This design was run with a modified .lib file in place of the original IHP SG13G2 PDK's. Gate delays, capacitances and power were changed (see the excerpt below), so these are not the results of the original IHP SG13G2. The PDK's .lef, .gds and wire RC files are unchanged.

[src/rtl/noc_local_ni.sv]
// rtl/noc_local_ni.sv - local network interface between a core and a router L port
// TX packs core requests into credit-controlled flits; RX buffers ejected flits and returns credits.
module noc_local_ni #(
  parameter int XCOORD     = 0,
  parameter int YCOORD     = 0,
  parameter int TX_CREDITS = 4,
  parameter int RX_DEPTH   = 4
) (
  input  logic                              clk,
  input  logic                              rst,
  input  logic                              tx_valid,
  output logic                              tx_ready,
  input  logic [3:0]                        tx_dest_x,
  input  logic [3:0]                        tx_dest_y,
  input  logic [7:0]                        tx_payload,
  output logic [15:0]                       net_tx_data,
  output logic                              net_tx_enable,
  input  logic                              net_tx_credit,
  input  logic [15:0]                       net_rx_data,
  input  logic                              net_rx_enable,
  output logic                              net_rx_credit,
  output logic                              rx_valid,
  input  logic                              rx_ready,
  output logic [7:0]                        rx_payload,
  output logic [7:0]                        rx_dest,
  output logic [$clog2(TX_CREDITS+1)-1:0]   credit_count,
  output logic                              err_credit,
  output logic                              err_rx_ovf
);

  localparam int CW = $clog2(TX_CREDITS + 1);
  localparam int AW = $clog2(RX_DEPTH);
  localparam logic [CW-1:0] CREDIT_MAX = CW'(TX_CREDITS);
  localparam logic [AW:0]   RX_FULL    = (AW + 1)'(RX_DEPTH);

  // Coordinates only label the attached router; reject values that cannot fit a flit nibble.
  if (XCOORD < 0 || XCOORD > 15 || YCOORD < 0 || YCOORD > 15) begin : g_bad_coord
    $error("noc_local_ni: XCOORD/YCOORD must fit in 4 bits");
  end
  if (RX_DEPTH < 2 || (RX_DEPTH & (RX_DEPTH - 1)) != 0 || TX_CREDITS < 1) begin : g_bad_depth
    $error("noc_local_ni: RX_DEPTH must be a power of 2 >= 2 and TX_CREDITS >= 1");
  end

  logic [CW-1:0] credit_q, credit_d;
  logic          err_credit_q, err_credit_d;
  logic          net_tx_enable_q;
  logic [15:0]   net_tx_data_q;
  logic          tx_accept;

  assign tx_ready  = (credit_q != '0);
  assign tx_accept = tx_valid & tx_ready;

  always_comb begin
    credit_d     = credit_q;
    err_credit_d = err_credit_q;
    case ({tx_accept, net_tx_credit})
      2'b10:   credit_d = credit_q - CW'(1);
      2'b01: begin
        if (credit_q == CREDIT_MAX) err_credit_d = 1'b1;
        else                        credit_d     = credit_q + CW'(1);
      end
      default: ;
    endcase
  end

  always_ff @(posedge clk) begin
    if (rst) begin
      credit_q        <= CREDIT_MAX;
      err_credit_q    <= 1'b0;
      net_tx_enable_q <= 1'b0;
      net_tx_data_q   <= '0;
    end else begin
      credit_q        <= credit_d;
      err_credit_q    <= err_credit_d;
      net_tx_enable_q <= tx_accept;
      if (tx_accept) net_tx_data_q <= {tx_payload, tx_dest_x, tx_dest_y};
    end
  end

  logic [15:0]   mem_q [RX_DEPTH];
  logic [AW-1:0] wptr_q, rptr_q;
  logic [AW:0]   count_q, count_d;
  logic          rx_full, rx_pop, rx_wr;
  logic          net_rx_credit_q, err_rx_ovf_q;
  logic [15:0]   rx_head;

  assign rx_valid = (count_q != '0);
  assign rx_full  = (count_q == RX_FULL);
  assign rx_pop   = rx_valid & rx_ready;
  // A pop in the same cycle frees the slot a full-FIFO write needs.
  assign rx_wr    = net_rx_enable & (~rx_full | rx_pop);
  assign rx_head  = rx_valid ? mem_q[rptr_q] : '0;

  always_comb begin
    count_d = count_q;
    case ({rx_wr, rx_pop})
      2'b10:   count_d = count_q + (AW + 1)'(1);
      2'b01:   count_d = count_q - (AW + 1)'(1);
      default: ;
    endcase
  end

  always_ff @(posedge clk) begin
    if (rst) begin
      wptr_q          <= '0;
      rptr_q          <= '0;
      count_q         <= '0;
      net_rx_credit_q <= 1'b0;
      err_rx_ovf_q    <= 1'b0;
    end else begin
      count_q         <= count_d;
      net_rx_credit_q <= rx_pop;
      if (rx_wr)  wptr_q <= wptr_q + AW'(1);
      if (rx_pop) rptr_q <= rptr_q + AW'(1);
      if (net_rx_enable && !rx_wr) err_rx_ovf_q <= 1'b1;
    end
  end

  always_ff @(posedge clk) begin
    if (rx_wr) mem_q[wptr_q] <= net_rx_data;
  end

  assign net_tx_enable = net_tx_enable_q;
  assign net_tx_data   = net_tx_data_q;
  assign net_rx_credit = net_rx_credit_q;
  assign rx_payload    = rx_head[15:8];
  assign rx_dest       = rx_head[7:0];
  assign credit_count  = credit_q;
  assign err_credit    = err_credit_q;
  assign err_rx_ovf    = err_rx_ovf_q;

endmodule
[config.mk]
export PLATFORM = ihp-sg13g2
export DESIGN_NAME = noc_local_ni
export DESIGN_NICKNAME = d
export VERILOG_FILES = /design/src/rtl/noc_local_ni.sv
export SDC_FILE = /design/constraint.sdc
export NUM_CORES = 1
export LEC_CHECK = 0
export ABC_CLOCK_PERIOD_IN_PS = 2210
export BUFFER_PORTS_ARGS = -buffer_cell sg13g2_buf_2
export CORE_AREA = 17 17 189 107
export CTS_BUF_LIST = sg13g2_buf_2
export DETAILED_ROUTE_END_ITERATION = 10
export DIE_AREA = 0 0 206 124
export LIB_FILES = /design/modified/sg13g2_stdcell_typ_1p20V_25C.lib
export PLACE_DENSITY = 0.77
export SETUP_SLACK_MARGIN = 0.2
export SYNTH_ARGS = -nofsm -noshare
export SYNTH_HDL_FRONTEND = slang
export SYNTH_SLANG_ARGS = --single-unit
[constraint.sdc]
create_clock -name clk -period 2.21 [get_ports clk]
set_clock_uncertainty 0.05 [all_clocks]
set_input_delay 0.442 -clock clk [delete_from_list [all_inputs] [get_ports clk]]
set_output_delay 0.442 -clock clk [all_outputs]
set_load 0.03 [all_outputs]
[ihp-sg13g2_excerpts/config.mk]
# From ihp-sg13g2/config.mk (excerpt)
# The design's config.mk overrides what is set with ?=.
export DONT_USE_CELLS += \
sg13g2_lgcp_1 \
sg13g2_sighold \
sg13g2_slgcp_1 \
sg13g2_dfrbp_2
export IO_PLACER_V ?= Metal2
export IO_PLACER_H ?= Metal3
export CORE_MARGIN ?= 17.5
export PLACE_DENSITY ?= 0.65
export MIN_ROUTING_LAYER    ?= Metal2
export MAX_ROUTING_LAYER    ?= Metal5
[ihp-sg13g2_excerpts/tech.lef]
# From ihp-sg13g2/lef/sg13g2_tech.lef (excerpt)
LAYER Metal1
  TYPE ROUTING ;
  DIRECTION HORIZONTAL ;
  PITCH 0.42 ;
  WIDTH 0.16 ;
END Metal1
LAYER Metal2
  TYPE ROUTING ;
  DIRECTION VERTICAL ;
  PITCH 0.48 ;
  WIDTH 0.20 ;
END Metal2
LAYER Metal3
  TYPE ROUTING ;
  DIRECTION HORIZONTAL ;
  PITCH 0.42 ;
  WIDTH 0.20 ;
END Metal3
LAYER Metal4
  TYPE ROUTING ;
  DIRECTION VERTICAL ;
  PITCH 0.48 ;
  WIDTH 0.20 ;
END Metal4
LAYER Metal5
  TYPE ROUTING ;
  DIRECTION HORIZONTAL ;
  PITCH 0.42 ;
  WIDTH 0.20 ;
END Metal5
# From ihp-sg13g2/lef/sg13g2_stdcell.lef (excerpt)
SITE CoreSite
  CLASS CORE ;
  SIZE 0.48 BY 3.78 ;
END CoreSite
[ihp-sg13g2_excerpts/setRC.tcl]
# From ihp-sg13g2/setRC.tcl (excerpt)
# kohm/um and pF/um, for estimates until the routed wires are extracted.
set_layer_rc -layer Metal2 -resistance 2.53519E-03 -capacitance 1.69121E-04
set_layer_rc -layer Metal3 -resistance 1.54329E-03 -capacitance 1.82832E-04
set_layer_rc -layer Metal4 -resistance 6.31424E-04 -capacitance 1.66454E-04
set_layer_rc -layer Metal5 -resistance 6.84051E-04 -capacitance 8.57431E-05
set_wire_rc -signal -resistance 2.07259E-03 -capacitance 1.73072E-04
set_wire_rc -clock -resistance 2.48603E-03 -capacitance 1.44812E-04
[ihp-sg13g2_excerpts/modified/cells.lib]
/* modified .lib (not the original values) */
/* An excerpt, not the whole library; the values are the modified ones that the flow read. Cells:
   for some kinds of gate, the type with the most instances after synthesis of run 1. It also covers
   part of the worst setup path after layout of run 1. Delay tables are given for some arcs of that
   path, cut to the rows and columns near its slews and loads. Of an arc's conditions, only those
   that set its delay on the path are kept. Further tables are examples, with their first few index
   points only. Everything else is left out. */
/* /design/modified/sg13g2_stdcell_typ_1p20V_25C.lib (modified) */
library (sg13g2_stdcell_typ_1p20V_25C) {
  delay_model : table_lookup;
  capacitive_load_unit (1,pf);
  leakage_power_unit : "1pW";
  time_unit : "1ns";
  voltage_unit : "1V";
  nom_voltage : 1.2;
  power_lut_template (POWER_7x7ds1) {
    variable_1 : input_transition_time;
    variable_2 : total_output_net_capacitance;
  }
  lu_table_template (TIMING_DELAY_7x7ds1) {
    variable_1 : input_net_transition;
    variable_2 : total_output_net_capacitance;
  }
  power_lut_template (passive_POWER_7x1ds1) {
    variable_1 : input_transition_time;
  }
  cell (sg13g2_a21oi_1) {
    area : 9.072;
    cell_leakage_power : 206.059;
    pin (Y) {
      direction : "output";
      function : "!((A1*A2)+B1)";
      max_capacitance : 0.3;
      timing () {
        related_pin : "A1";
        timing_sense : negative_unate;
        timing_type : combinational;
        cell_rise (TIMING_DELAY_7x7ds1) {
          index_1 ("0.0186, 0.0966, 0.174");
          index_2 ("0.001, 0.0234, 0.039");
          values ( \
            "0.0520703, 0.19836, 0.298297", \
            "0.0806391, 0.23439, 0.334797", \
            "0.0962776, 0.264682, 0.366367" \
          );
        }
      }
    }
    pin (A1) {
      direction : "input";
      capacitance : 0.00274267;
    }
    pin (A2) {
      direction : "input";
      capacitance : 0.00277504;
    }
    pin (B1) {
      direction : "input";
      capacitance : 0.00261924;
    }
  }
  cell (sg13g2_and2_1) {
    area : 9.072;
    cell_leakage_power : 178.893;
    pin (X) {
      direction : "output";
      function : "(A*B)";
      max_capacitance : 0.3;
    }
    pin (A) {
      direction : "input";
      capacitance : 0.00193235;
    }
    pin (B) {
      direction : "input";
      capacitance : 0.00192745;
    }
  }
  cell (sg13g2_and2_2) {
    area : 10.8864;
    pin (X) {
      direction : "output";
      function : "(A*B)";
      max_capacitance : 0.6;
      timing () {
        related_pin : "A";
        timing_sense : positive_unate;
        timing_type : combinational;
        cell_fall (TIMING_DELAY_7x7ds1) {
          index_1 ("0.0186, 0.0966");
          index_2 ("0.001, 0.0468, 0.078");
          values ( \
            "0.12201, 0.234143, 0.295992", \
            "0.188776, 0.302755, 0.364947" \
          );
        }
      }
    }
    pin (A) {
      direction : "input";
      capacitance : 0.00192937;
    }
    pin (B) {
      direction : "input";
      capacitance : 0.00194045;
    }
  }
  cell (sg13g2_buf_1) {
    area : 7.2576;
    cell_leakage_power : 101.492;
    pin (X) {
      direction : "output";
      function : "A";
      max_capacitance : 0.3;
    }
    pin (A) {
      direction : "input";
      capacitance : 0.00242183;
    }
  }
  cell (sg13g2_buf_8) {
    area : 23.5872;
    pin (X) {
      direction : "output";
      function : "A";
      max_capacitance : 2.4;
      timing () {
        related_pin : "A";
        timing_sense : positive_unate;
        timing_type : combinational;
        cell_rise (TIMING_DELAY_7x7ds1) {
          index_1 ("0.0186, 0.0966, 0.174, 0.3294");
          index_2 ("0.001, 0.1872");
          values ( \
            "0.0581052, 0.133859", \
            "0.0974256, 0.174403", \
            "0.123007, 0.202026", \
            "0.159998, 0.243658" \
          );
        }
      }
    }
    pin (A) {
      direction : "input";
      capacitance : 0.00916538;
    }
  }
  cell (sg13g2_dfrbpq_1) {
    area : 48.9888;
    cell_leakage_power : 541.147;
    pin (Q) {
      direction : "output";
      function : "IQ";
      max_capacitance : 0.3;
    }
    pin (CLK) {
      direction : "input";
      capacitance : 0.00207726;
      internal_power () {
        rise_power (passive_POWER_7x1ds1) {
          index_1 ("0.0186, 0.0966");
          values ( \
            "0.00916884, 0.00884821" \
          );
        }
      }
    }
    pin (D) {
      direction : "input";
      capacitance : 0.00106471;
    }
    pin (RESET_B) {
      direction : "input";
      capacitance : 0.00381499;
    }
    ff (IQ,IQN) {
      clear : "RESET_B'";
      clocked_on : "CLK";
      next_state : "D";
    }
  }
  cell (sg13g2_dfrbpq_2) {
    area : 50.8032;
    pin (Q) {
      direction : "output";
      function : "IQ";
      max_capacitance : 0.6;
      timing () {
        related_pin : "CLK";
        timing_sense : non_unate;
        timing_type : rising_edge;
        cell_rise (TIMING_DELAY_7x7ds1) {
          index_1 ("0.0186, 0.0966, 0.174");
          index_2 ("0.001, 0.0468");
          values ( \
            "0.28304, 0.404324", \
            "0.346497, 0.467767", \
            "0.389908, 0.511151" \
          );
        }
      }
    }
    pin (CLK) {
      direction : "input";
      capacitance : 0.00208429;
    }
    pin (D) {
      direction : "input";
      capacitance : 0.00106746;
    }
    pin (RESET_B) {
      direction : "input";
      capacitance : 0.00384804;
    }
    ff (IQ,IQN) {
      clear : "RESET_B'";
      clocked_on : "CLK";
      next_state : "D";
    }
  }
  cell (sg13g2_inv_1) {
    area : 5.4432;
    cell_leakage_power : 116.556;
    pin (Y) {
      direction : "output";
      function : "!(A)";
      max_capacitance : 0.3;
      timing () {
        related_pin : "A";
        timing_sense : negative_unate;
        timing_type : combinational;
        cell_rise (TIMING_DELAY_7x7ds1) {
          index_1 ("0.0186, 0.0966, 0.174");
          index_2 ("0.001, 0.0234, 0.039");
          values ( \
            "0.0292019, 0.120554, 0.181955", \
            "0.0565634, 0.180878, 0.244726", \
            "0.0702322, 0.228663, 0.299957" \
          );
        }
      }
    }
    pin (A) {
      direction : "input";
      capacitance : 0.00223661;
    }
  }
  cell (sg13g2_mux2_1) {
    area : 18.144;
    cell_leakage_power : 216.778;
    pin (X) {
      direction : "output";
      function : "(!S*A0)+(S*A1)";
      max_capacitance : 0.3;
      internal_power () {
        related_pin : "S";
        rise_power (POWER_7x7ds1) {
          index_1 ("0.0186, 0.0966, 0.174");
          index_2 ("0.001, 0.0234, 0.039");
          values ( \
            "0.00499222, 0.00520155, 0.00521668", \
            "0.00494199, 0.0051407, 0.00517282", \
            "0.00492483, 0.0050846, 0.00511848" \
          );
        }
      }
    }
    pin (A0) {
      direction : "input";
      capacitance : 0.00258591;
    }
    pin (A1) {
      direction : "input";
      capacitance : 0.00268269;
    }
    pin (S) {
      direction : "input";
      capacitance : 0.00469679;
    }
  }
  cell (sg13g2_mux4_1) {
    area : 38.1024;
    pin (X) {
      direction : "output";
      function : "(A0*(!S0*!S1))+(A1*(S0*!S1))+(A2*(!S0*S1))+(A3*(S0*S1))";
      max_capacitance : 0.3;
      timing () {
        related_pin : "S0";
        timing_sense : negative_unate;
        timing_type : combinational;
        when : "(A2 * !A3 * S1)";
        cell_fall (TIMING_DELAY_7x7ds1) {
          index_1 ("0.0186, 0.0966, 0.174");
          index_2 ("0.001, 0.0234, 0.039");
          values ( \
            "0.251337, 0.355755, 0.407646", \
            "0.302412, 0.406648, 0.458679", \
            "0.334994, 0.439116, 0.490582" \
          );
        }
      }
    }
    pin (A0) {
      direction : "input";
      capacitance : 0.00258763;
    }
    pin (A1) {
      direction : "input";
      capacitance : 0.00256656;
    }
    pin (A2) {
      direction : "input";
      capacitance : 0.00258638;
    }
    pin (A3) {
      direction : "input";
      capacitance : 0.00264381;
    }
    pin (S0) {
      direction : "input";
      capacitance : 0.00767137;
    }
    pin (S1) {
      direction : "input";
      capacitance : 0.00466679;
    }
  }
  cell (sg13g2_nand2_1) {
    area : 7.2576;
    cell_leakage_power : 75.5584;
    pin (Y) {
      direction : "output";
      function : "!(A*B)";
      max_capacitance : 0.3;
      timing () {
        related_pin : "A";
        timing_sense : negative_unate;
        timing_type : combinational;
        cell_rise (TIMING_DELAY_7x7ds1) {
          index_1 ("0.0186, 0.0966");
          index_2 ("0.001, 0.0234, 0.039");
          values ( \
            "0.0297606, 0.113787, 0.170426", \
            "0.0572543, 0.169662, 0.228321" \
          );
        }
      }
      internal_power () {
        related_pin : "B";
        rise_power (POWER_7x7ds1) {
          index_1 ("0.0186, 0.0966, 0.174");
          index_2 ("0.001, 0.0234, 0.039");
          values ( \
            "0.00117007, 0.00125857, 0.00124377", \
            "0.00107857, 0.00117692, 0.00118003", \
            "0.00114835, 0.00113993, 0.00116218" \
          );
        }
      }
    }
    pin (A) {
      direction : "input";
      capacitance : 0.00251076;
    }
    pin (B) {
      direction : "input";
      capacitance : 0.00259096;
    }
  }
  cell (sg13g2_nor2_1) {
    area : 7.2576;
    cell_leakage_power : 87.0697;
    pin (Y) {
      direction : "output";
      function : "!(A+B)";
      max_capacitance : 0.3;
      timing () {
        related_pin : "A";
        timing_sense : negative_unate;
        timing_type : combinational;
        cell_rise (TIMING_DELAY_7x7ds1) {
          index_1 ("0.0186, 0.0966");
          index_2 ("0.001, 0.0234, 0.039");
          values ( \
            "0.0717309, 0.295688, 0.44921", \
            "0.112194, 0.348908, 0.502947" \
          );
        }
      }
    }
    pin (A) {
      direction : "input";
      capacitance : 0.00319271;
    }
    pin (B) {
      direction : "input";
      capacitance : 0.00306501;
    }
  }
  cell (sg13g2_o21ai_1) {
    area : 9.072;
    cell_leakage_power : 148.169;
    pin (Y) {
      direction : "output";
      function : "!((A1+A2)*B1)";
      max_capacitance : 0.3;
      timing () {
        related_pin : "A1";
        timing_sense : negative_unate;
        timing_type : combinational;
        cell_rise (TIMING_DELAY_7x7ds1) {
          index_1 ("0.0186, 0.0966, 0.174");
          index_2 ("0.001, 0.0234");
          values ( \
            "0.098257, 0.328732", \
            "0.140162, 0.376367", \
            "0.167409, 0.417135" \
          );
        }
      }
    }
    pin (A1) {
      direction : "input";
      capacitance : 0.00252866;
    }
    pin (A2) {
      direction : "input";
      capacitance : 0.00250545;
    }
    pin (B1) {
      direction : "input";
      capacitance : 0.00240722;
    }
  }
  cell (sg13g2_or2_1) {
    area : 9.072;
    cell_leakage_power : 217.152;
    pin (X) {
      direction : "output";
      function : "(A+B)";
      max_capacitance : 0.3;
      timing () {
        related_pin : "A";
        timing_sense : positive_unate;
        timing_type : combinational;
        cell_rise (TIMING_DELAY_7x7ds1) {
          index_1 ("0.0186, 0.0966, 0.174");
          index_2 ("0.001, 0.0234");
          values ( \
            "0.0552394, 0.119894", \
            "0.0916598, 0.156827", \
            "0.115147, 0.181167" \
          );
        }
      }
    }
    pin (A) {
      direction : "input";
      capacitance : 0.00239469;
    }
    pin (B) {
      direction : "input";
      capacitance : 0.00222821;
    }
  }
  cell (sg13g2_tiehi) {
    area : 7.2576;
    cell_leakage_power : 101.616;
    pin (L_HI) {
      direction : "output";
      function : "1";
    }
  }
  cell (sg13g2_xor2_1) {
    area : 14.5152;
    cell_leakage_power : 186.665;
    pin (X) {
      direction : "output";
      function : "(A^B)";
      max_capacitance : 0.3;
      timing () {
        related_pin : "A";
        timing_sense : non_unate;
        timing_type : combinational;
        cell_rise (TIMING_DELAY_7x7ds1) {
          index_1 ("0.0186, 0.0966");
          index_2 ("0.001, 0.0234, 0.039");
          values ( \
            "0.0792804, 0.2574, 0.379395", \
            "0.117908, 0.302085, 0.424476" \
          );
        }
      }
    }
    pin (A) {
      direction : "input";
      capacitance : 0.00660706;
    }
    pin (B) {
      direction : "input";
      capacitance : 0.00590595;
    }
  }
}
Results with the modified .lib:
=== Use of the excerpt's cells after synthesis of run 1 ===
{| class="wikitable"
|+ Instances and area
! library cell !! number !! total area (sq um)
|-
| dfrbpq_1 || 96 || 4702.9
|-
| mux2_1 || 52 || 943.5
|-
| nand2_1 || 35 || 254.0
|-
| a21oi_1 || 24 || 217.7
|-
| and2_1 || 19 || 172.4
|-
| mux4_1 || 16 || 609.6
|-
| nor2_1 || 15 || 108.9
|-
| buf_1 || 11 || 79.8
|-
| o21ai_1 || 6 || 54.4
|-
| xor2_1 || 4 || 58.1
|-
| or2_1 || 3 || 27.2
|-
| inv_1 || 3 || 16.3
|-
| buf_8 || 2 || 47.2
|-
| tiehi || 1 || 7.3
|-
| types not in the excerpt (18) || 49 || 658.6
|-
| total || 336 || 7958.0
|}

=== Worst setup path after layout of run 1, arc by arc ===
With extracted wires. A load is pins plus wire; the timer also models wire resistance, so a delay can differ from the table's value at that load.

* Path kind: register to output
* Launch clock arrival: 0.3631 ns

{| class="wikitable"
|+ Arc by arc
! library cell !! pins !! transitions !! wire delay to the input (ns) !! input transition (ns) !! load capacitance (pF) !! cell delay (ns) !! output arrival (ns)
|-
| dfrbpq_2 || CLK->Q || rise->rise || 0.0000 || 0.0746 || 0.0308 || 0.4075 || 0.7706
|-
| buf_8 || A->X || rise->rise || 0.0001 || 0.1240 || 0.0718 || 0.1347 || 0.9054
|-
| mux4_1 || S0->X || rise->fall || 0.0019 || 0.0530 || 0.0063 || 0.2983 || 1.2057
|-
| and2_2 || A->X || fall->fall || 0.0001 || 0.0604 || 0.0106 || 0.1815 || 1.3873
|-
| buf_4 || A->X || fall->fall || 0.0002 || 0.0562 || 0.0324 || 0.1063 || 1.4938
|}

* Data arrival time: 1.4942 ns
* Required time: 1.7180 ns
* Setup slack: 0.2238 ns

Results with the modified .lib:
==> results.ini, run 1 <==
[timing]
rsz0062_at_grt=yes
period_minus_slack_ns=1.99
fin_setup_tns_ns=0
worstMarginPinSlew_ns=0.351
slew_headroom=0.860
finalHoldViolations=0
drv_fanout=1
max_clock_freq_ghz=0.503
slew_viol_final=0
holdWs_ns=0.224
setup_viol=0
period_share=0.899

[yosys]
synth.area.top_cells=dfrbpq_1, mux2_1, mux4_1
yosysTopAreaCell=dfrbpq_1
ys.flop_type=dfrbpq_1
synth_commonest_cells=dfrbpq_1, mux2_1, nand2_1
synthMuxAreaShare=0.225
avgSynthCellArea_um2=23.7
synth_comb_area_leader=multiplexers
synth_compound_area_frac=0.0342
yosysSeqAreaShare=0.591
synth_top_area_frac=0.591
synthCells=336
synth_cell_type_count=32
ys_warn_count=1
ys_seq_elements=96
synthXorXnorAreaFrac=0.0109
synthSimpleGateAreaFrac=0.115
synth_most_common_cell=dfrbpq_1
netlist_area_um2=7960

[setup_path]
crit_fanout=6
cpPeakStageDelay_ns=0.41
crit_slowest_cell=dfrbpq_2
path_class=register to output port
crit_required_ns=1.72
start_kind=register
cp-end-kind=output port
cp.arrival_ns=1.49
crit_chain=buf_8 -> mux4_1 -> and2_2 -> buf_4

[floorplanning]
core-area_um2=14900
die_w_um=206
io_pins=79
nWellTaps=0
dieArea_um2=25500
fp-row-count=23
initial_core_util=0.534
dieHeight_um=124

[clock_tree]
clk_pin_slew_ns=0.07
h-tree-depth=4
clk_path_buf_depth=2
cts_buffers=17
clock-sinks=96
clock-root-buffer=buf_2
tritoncts=done
clk_latency_ns=0.36

[placed_design]
gp_congestion=0.475
hpwlAfterDp_um=10500
postPlaceCellArea_um2=9400
io_buffers=78
dp.cells=521

[pwr]
p_sw_mw=0.706
p_int_mw=2.71
ir_drop_mv=3.32
comb_power_share=0.141
power_frac_seq=0.743
netSwitchingFraction=0.207
power_frac_clock=0.116
power.leakage_nw=572
power.density_nw_per_um2=352

[final_layout]
fill_cells=738
multi_input_area_um2=3070
drive_above_1_share=0.247
n_antenna_cell=0
fin_area_um2=9710
syn2layout_area_growth_pct=22.0
layout.nets=586
sequential_cell_area_um2=4710
final_util=0.652
stdcell_count=546

[routing]
num_vias=2949
avgRoutedWirePerCell_um=24.7
antenna_left=0
dr_wl_metal4_um=86
viasPerCell=5.40
wirelength_um=13500
remaining_drc_errors=0
drtIter0Drc=107
wl_metal2_um=6620
routed-wl-metal3_um=6770
drtPass1Iterations=4

[global_route]
grt_overflow_total=0
grt_pass1_vias=3292
grt_use_total=0.0731
grt_max_degree=17
antenna_found_initial=0
grt_first_pass_wirelength_um=21400

[run_status]
run_status=complete, but fails checks
violations=max-fanout violations

[run]
cap_violations=0

[hold_path]
hold_class=primary input to register

-- registers in the layout (all words and copies together), names as in the netlist, named ones only --
signal	count
count_q	3
mem_q	64
net_tx_enable	1
net_tx_data	16
err_credit	1
rptr_q	2
credit_count	3
err_rx_ovf	1
net_rx_credit	1
wptr_q	2
-- worst paths after layout --
path	startpoint	slack [ns]	end	depth (start not counted)
setup / recovery	register	0.22	rx_dest[3]	4
hold / removal	rst	0.22	count_q[1]$_SDFFE_PP0P_	2
setup reg to reg	wptr_q[0]$_SDFFE_PP0P_	0.34	mem_q[3][11]$_DFFE_PP_	5
hold reg to reg	net_tx_data[1]$_SDFFE_PP0P_	0.44	net_tx_data[1]$_SDFFE_PP0P_	2
-- cells by family after synthesis --
logic type      count (synthesis)
simple gates                  104
flops                          96
mux                            80
compound gates                 30
buf+inv                        19
xor+xnor                        6
other cells                     1
-- cell usage in the layout (no fill, tap or decap), types with 6 or more instances in the layout --
cell / synthesis / layout
buf_1: 11 / 21
mux2_1: 52 / 52
nor2_1: 15 / 15
mux4_1: 16 / 16
and2_1: 19 / 18
o21ai_1: 6 / 6
nand2_1: 35 / 35
buf_2: 1 / 103
mux2_2: 12 / 12
tiehi: 1 / 96
dfrbpq_1: 96 / 92
a21oi_1: 24 / 24
-- timing repair --
item	4_1_cts	5_1_grt
setup endpoints to repair	26	50
pin swaps	0	3
hold buffers	0	0
resized for setup	13	11
setup buffers	1	7
-- critical path: cells and delay by family (launching register included) --
family,cells,cell delay [ns]
mux,1,0.30
buf+inv,2,0.24
simple gates,1,0.18
flops,1,0.41
-- power by group through the flow --
stage / clock network [mW] / registers, mW / logic, mW
finish: 0.395 / 2.54 / 0.482
global route: 0.476 / 2.57 / 0.545
CTS: 0.413 / 2.54 / 0.479
floorplan: 0 / 2.55 / 0.311
detailed placement: 0 / 2.57 / 0.471
global placement: 0 / 2.56 / 0.457
-- routing by layer --
metal,track usage,vias to the layer above,part of all wire
Metal5,0,-,0
Metal4,0,0,0.0064
Metal3,0.134,24,0.50
Metal2,0.160,1333,0.49
Metal1,-,1592,-
-- per-stage QoR --
stage / setup slack [ns] / power, mW
after floorplan: 0.345 / 2.86
after global placement: 0.242 / 3.02
after detailed placement: 0.185 / 3.05
after CTS: 0.178 / 3.43
after global routing: 0.0876 / 3.59
final: 0.224 / 3.41
-- cell type report --
class	count	area share
clock buffers	17	0.0159
inverters	3	0.00168
multi-input cells	220	0.316
flip-flops and latches	96	0.485
tie cells	96	0.0718
repair buffers	114	0.109
Note: power is estimated with default switching activity, not from simulation.
==> inputs of run 2 (changes only) <==
--- a/config.mk
+++ b/config.mk
@@ -5,12 +5,13 @@
 export SDC_FILE = /design/constraint.sdc
 export NUM_CORES = 1
 export LEC_CHECK = 0
+export ABC_AREA = 1
 export ABC_CLOCK_PERIOD_IN_PS = 2210
 export BUFFER_PORTS_ARGS = -buffer_cell sg13g2_buf_2
-export CORE_AREA = 17 17 189 107
+export CORE_AREA = 17 17 191 108
 export CTS_BUF_LIST = sg13g2_buf_2
 export DETAILED_ROUTE_END_ITERATION = 10
-export DIE_AREA = 0 0 206 124
+export DIE_AREA = 0 0 208 125
 export LIB_FILES = /design/modified/sg13g2_stdcell_typ_1p20V_25C.lib
 export PLACE_DENSITY = 0.77
 export SETUP_SLACK_MARGIN = 0.2
Results with the modified .lib:
==> run 2 against run 1 <==
Compared with the run above: the run still ends with max-fanout violations unresolved; cell count increased by 37%; via count is 29% higher; sequential power down 2%; die area rose by 1.8%; synthesized cell count rose by 57%; critical path depth increased by 2; worst setup slack better by 0.079 ns; critical endpoint is now rx_dest[4]; largest cell class unchanged.
==> results.ini, run 2 <==
[floorplanning]
fp-row-count=23  ; unchanged
dieHeight_um=125  ; +0.81%
dieArea_um2=26000  ; +1.8%
initial_core_util=0.544  ; +0.00986
die_w_um=208  ; +0.97%
core-area_um2=15100  ; +1.1%
nWellTaps=0  ; unchanged
io_pins=79  ; unchanged

[clock_tree]
clock-root-buffer=buf_2
clk_pin_slew_ns=0.07  ; about the same
tritoncts=done
cts_buffers=17  ; unchanged
h-tree-depth=4  ; unchanged
clock-sinks=96  ; unchanged
clk_latency_ns=0.35  ; about the same
clk_path_buf_depth=2  ; unchanged

[final_layout]
layout.nets=787  ; +34%
layout_commonest_cell=o21ai_1
syn2layout_area_growth_pct=24.5
largest_reg_flops=64  ; unchanged
drive_above_1_share=0.183  ; -0.0639
n_antenna_cell=0  ; unchanged
top_register=mem_q
mostFrequentLayoutCells=o21ai_1, buf_2, tiehi

[timing]
period_share=0.863  ; -0.0356
max_clock_freq_ghz=0.524  ; +4.1%
finalHoldViolations=0  ; unchanged
rsz0062_at_grt=yes
period_minus_slack_ns=1.91  ; -0.0787 ns
slew_viol_final=0  ; unchanged
drv_fanout=1  ; unchanged
slew_headroom=0.899  ; +0.0384
worstMarginPinSlew_ns=0.254  ; -0.0964 ns
fin_ws_ns=0.302  ; +0.0787 ns
setup_viol=0  ; unchanged
fin_setup_tns_ns=0  ; unchanged

[global_route]
antenna_found_initial=0  ; unchanged
grt_max_degree=17  ; unchanged
grt_use_total=0.0776  ; +0.00451
grt_overflow_total=0  ; unchanged
grt_first_pass_wirelength_um=23700  ; +11%
grt_pass1_vias=3912  ; +19%

[hold_path]
hold_depth=2  ; unchanged
hold-path-endpoint=err_credit$_SDFFE_PP0P_
hp-start=rst
hold_class=primary input to register

[yosys]
synthCells=529  ; +57%
avgSynthCellArea_um2=15.5  ; -35%
synth_top_area_frac=0.574  ; -0.0171
ys.flop_type=dfrbpq_1
synth.area.top_cells=dfrbpq_1, o21ai_1, nand2_1
synth_commonest_cells=o21ai_1, dfrbpq_1, nand2_1
ys_warn_count=1  ; unchanged
yosysSeqAreaShare=0.574  ; -0.0171
yosysTopAreaCell=dfrbpq_1
synth_cell_type_count=20  ; -38%
synth_most_common_cell=o21ai_1
ys_seq_elements=96  ; unchanged
netlist_area_um2=8200  ; +3.0%

[routing]
num_vias=3802  ; +29%
viasPerCell=5.09  ; -5.8%
wirelength_um=14900  ; +11%
antenna_left=0  ; unchanged
drtIter0Drc=119  ; +11%
avgRoutedWirePerCell_um=20.0  ; -19%
drtPass1Iterations=4  ; unchanged
remaining_drc_errors=0  ; unchanged

[pwr]
power_frac_seq=0.688  ; -0.055
p_sw_mw=0.920  ; +30%
ir_drop_mv=6.22  ; +87%
p_int_mw=2.68  ; -1.0%
power.density_nw_per_um2=353  ; +0.36%
power.leakage_nw=542  ; -5.1%
power_frac_clock=0.107  ; -0.009
netSwitchingFraction=0.256  ; +0.0487
comb_power_share=0.205  ; +0.064

[setup_path]
cp-end-kind=output port
rrSetupSlack_ns=0.38  ; +0.04 ns
crit_fanout=8  ; +2
r2r_start=count_q[0]$_SDFFE_PP0P_
path_class=register to output port
crit_required_ns=1.72  ; about the same
start_kind=register
r2r_cells=10  ; +5
cp.arrival_ns=1.42  ; -0.07 ns
r2r_end=mem_q[1][4]$_DFFE_PP_

[placed_design]
io_buffers=78  ; unchanged
hpwlAfterDp_um=11800  ; +13%
dp_slack_ns=0.181  ; -0.00406 ns
gp_congestion=0.483  ; +1.7%

[run_status]
violations=max-fanout violations
run_status=complete, but fails checks

[run]
cap_violations=0  ; unchanged

-- run 2: cell count changes in the layout (fill, tap and decap cells not counted), sizes merged, moves of 19 or more --
cell and change:
nand2 +52, mux2 -64, o21ai +97, nand2b +28
and2 -19, a21oi +40, buf +26, inv +73
-- run 2: what timing repair did --
item / 4_1_cts / 5_1_grt
pin swaps: 2 / 10
hold endpoints to repair: 0 / 0
hold buffers: 0 / 0
endpoints found under the setup margin: 16 / 46
setup buffers: 3 / 8
gates resized for setup: 12 / 47
-- run 2: layer usage --
metal   GRT usage  vias to the layer above  wire length (µm)
Metal1          -                     2109                 -
Metal2      0.174                     1653              7790
Metal3      0.140                       40              6960
Metal4          0                        0               176
Metal5          0                        -                 0
-- run 2: area by class of cell --
type | instances | area [µm²]
multi-input cells | 322 | 2850
flip-flops and latches | 96 | 4710
clock buffers | 17 | 154
tie cells | 96 | 697
fillers | 774 | 4860
inverters | 76 | 435
repair buffers | 140 | 1350
-- run 2: power by group through the flow --
stage	Combinational, mW	Clock [mW]	Sequential, mW
after CTS	0.675	0.407	2.47
after global placement	0.635	0	2.50
after global routing	0.837	0.470	2.50
final	0.738	0.386	2.48
after detailed placement	0.661	0	2.51
after floorplan	0.408	0	2.51
-- run 2: through the flow --
step / std cells / hold slack (ns) / utilization / cell area (µm²) / power, mW
2_1_floorplan: 624 / 0.380 / - / 8890 / 2.92
4_1_cts: 739 / 0.223 / 0.657 / 9890 / 3.56
3_5_place_dp: 719 / 0.399 / 0.643 / 9690 / 3.17
6_report: 747 / 0.230 / 0.677 / 10200 / 3.60
3_3_place_gp: 719 / 0.389 / 0.643 / 9690 / 3.13
5_1_grt: 747 / 0.173 / 0.677 / 10200 / 3.81
-- run 2: how the worst max path moves through the flow --
| stage | end | depth (start not counted) | slack [ns] |
|---|---|---|---|
| 4_1_cts | rx_payload[0] | 7 | 0.22 |
| 3_3_place_gp | rx_dest[2] | 6 | 0.26 |
| 5_1_grt | rx_dest[3] | 7 | 0.13 |
| 6_report | rx_dest[4] | 6 | 0.30 |
| 2_1_floorplan | rx_dest[5] | 5 | 0.44 |
| 3_5_place_dp | rx_dest[4] | 6 | 0.18 |
-- run 2: worst max-delay path, stage by stage (launching register included) --
cell and delay, ns:
dfrbpq_2 0.36, inv_4 0.07, buf_2 0.11, buf_4 0.10
o21ai_1 0.18, a21oi_2 0.14, buf_8 0.11
-- run 2: cells by family after synthesis --
| group | count (synthesis) | share of synthesized area |
|---|---|---|
| xor+xnor | 3 | 0.00531 |
| compound gates | 168 | 0.187 |
| other cells | 1 | 0.000886 |
| buf+inv | 110 | 0.0839 |
| flops | 96 | 0.574 |
| simple gates | 151 | 0.149 |
==> inputs of run 3 (changes only) <==
==> constraint.sdc (replaced) <==
create_clock -name clk -period 2.21 [get_ports clk]
set_clock_uncertainty 0.05 [all_clocks]
set_input_delay 0.3315 -clock clk [delete_from_list [all_inputs] [get_ports clk]]
set_output_delay 0.3315 -clock clk [all_outputs]
set_load 0.03 [all_outputs]
Results with the modified .lib:
==> run 3 against run 2 <==
Compared with the run above: the run still ends with max-fanout violations unresolved; maximum frequency rose by 1.0%; critical path depth rose by 1; die area did not move; sequential power barely moved; first-iteration DRC count rose by 29%; utilization rose by 0.88 points; critical endpoint is now rx_payload[4]; largest cell class unchanged.
==> results.ini, run 3 (synthesis results as in run 2) <==
[run_status]
run_status=complete, but fails checks
violations=max-fanout violations

[setup_path]
crit_required_ns=1.83  ; +0.11 ns
cp.arrival_ns=1.51  ; +0.09 ns
cp-end-kind=output port
crit_chain=nor2_2 -> buf_1 -> nand2_2 -> inv_8 -> buf_8 -> a21oi_2 -> buf_4
path_class=register to output port
crit_fanout=8  ; unchanged
cpPeakStageDelay_ns=0.36  ; about the same
crit_slowest_cell=dfrbpq_2
start_kind=register
cpLargestDelayFamily=buffers and inverters
crit_buf_inv=4  ; unchanged

[final_layout]
largest_reg_flops=64  ; unchanged
syn2layout_area_growth_pct=26.1
layout.nets=787  ; unchanged
final_util=0.686  ; +0.00879
mostFrequentLayoutCells=o21ai_1, tiehi, dfrbpq_1
drive_above_1_share=0.194  ; +0.0107
top_register=mem_q
layout_commonest_cell=o21ai_1
n_antenna_cell=0  ; unchanged

[timing]
fin_ws_ns=0.322  ; +0.0196 ns
finalHoldViolations=0  ; unchanged
drv_fanout=1  ; unchanged
period_share=0.854  ; -0.00888
worstMarginPinSlew_ns=0.290  ; +0.0357 ns
slew_headroom=0.884  ; -0.0142
rsz0062_at_grt=yes
max_clock_freq_ghz=0.530  ; +1.0%
period_minus_slack_ns=1.89  ; -0.0196 ns
fin_setup_tns_ns=0  ; unchanged
holdWs_ns=0.104  ; -0.126 ns
setup_viol=0  ; unchanged
slew_viol_final=0  ; unchanged

[floorplanning]
die_w_um=208  ; unchanged
nWellTaps=0  ; unchanged
dieArea_um2=26000  ; unchanged
initial_core_util=0.544  ; unchanged
io_pins=79  ; unchanged
core-area_um2=15100  ; unchanged
dieHeight_um=125  ; unchanged
fp-row-count=23  ; unchanged

[routing]
avgRoutedWirePerCell_um=21.8  ; +9.1%
num_vias=3961  ; +4.2%
remaining_drc_errors=0  ; unchanged
wirelength_um=16300  ; +9.1%
viasPerCell=5.30  ; +4.2%
drtIter0Drc=154  ; +29%
drtPass1Iterations=4  ; unchanged
antenna_left=0  ; unchanged

[clock_tree]
cts_buffers=17  ; unchanged
clk_latency_ns=0.35  ; about the same
holdBufCountCts=0  ; unchanged
clock-root-buffer=buf_2
clk_pin_slew_ns=0.07  ; about the same
clock-sinks=96  ; unchanged
h-tree-depth=4  ; unchanged
clk_path_buf_depth=2  ; unchanged
tritoncts=done

[placed_design]
io_buffers=78  ; unchanged
hpwlAfterDp_um=12500  ; +6.2%
dp_slack_ns=0.161  ; -0.0195 ns
gp_congestion=0.483  ; about the same

[pwr]
ir_drop_mv=7.63  ; +23%
power.leakage_nw=527  ; -2.7%
power.density_nw_per_um2=354  ; +0.28%

[global_route]
grt_use_total=0.0808  ; +0.00317
grt_max_degree=17  ; unchanged
antenna_found_initial=0  ; unchanged
grt_overflow_total=0  ; unchanged
grt_pass1_vias=3920  ; +0.20%
grt_first_pass_wirelength_um=24200  ; +2.2%

[hold_path]
hold_class=primary input to register

[run]
cap_violations=0  ; unchanged

[run 3: area by class of cell]
cell class                      instances  area [µm²]
Fill cell                             767        4730
Multi-Input combinational cell        322        2890
Sequential cell                        96        4710
Inverter                               76         434
Clock buffer                           17         154
Tie cell                               96         697
Timing Repair Buffer                  140        1450
[run 3: what timing repair did]
| item | CTS | global route |
|---|---|---|
| endpoints found under the hold margin | 0 | 0 |
| gates resized for setup | 7 | 55 |
| setup endpoints to repair | 27 | 57 |
| pin swaps | 2 | 7 |
| setup buffers | 4 | 11 |
[run 3: final timing paths]
kind                               startpoint                          end  slack [ns]  cells after the start
setup reg to reg      count_q[0]$_SDFFE_PP0P_      count_q[2]$_SDFFE_PP0P_        0.34                     10
hold / removal                            rst      err_rx_ovf$_SDFFE_PP0P_        0.10                      2
setup / recovery      count_q[0]$_SDFFE_PP0P_                rx_payload[4]        0.32                      7
hold reg to reg   net_tx_data[3]$_SDFFE_PP0P_  net_tx_data[3]$_SDFFE_PP0P_        0.43                      2
[run 3: per-stage QoR]
stage | power (mW) | area (µm²) | instances
after detailed placement | 3.19 | 9730 | 715
final | 3.66 | 10300 | 747
after floorplan | 2.92 | 8890 | 624
after global placement | 3.14 | 9730 | 715
after CTS | 3.58 | 9930 | 736
after global routing | 3.85 | 10300 | 747
[run 3: per-layer routing]
layer	wire length [µm]	global-route usage
Metal2	8670	0.184
Metal3	7380	0.142
Metal4	229	0.000853
Metal5	0	0
[run 3: power by group]
part | total (mW) | internal [mW] | switching [mW]
logic | 0.783 | 0.251 | 0.532
registers | 2.48 | 2.35 | 0.128
clock network | 0.398 | 0.0915 | 0.306
total | 3.66 | 2.69 | 0.966
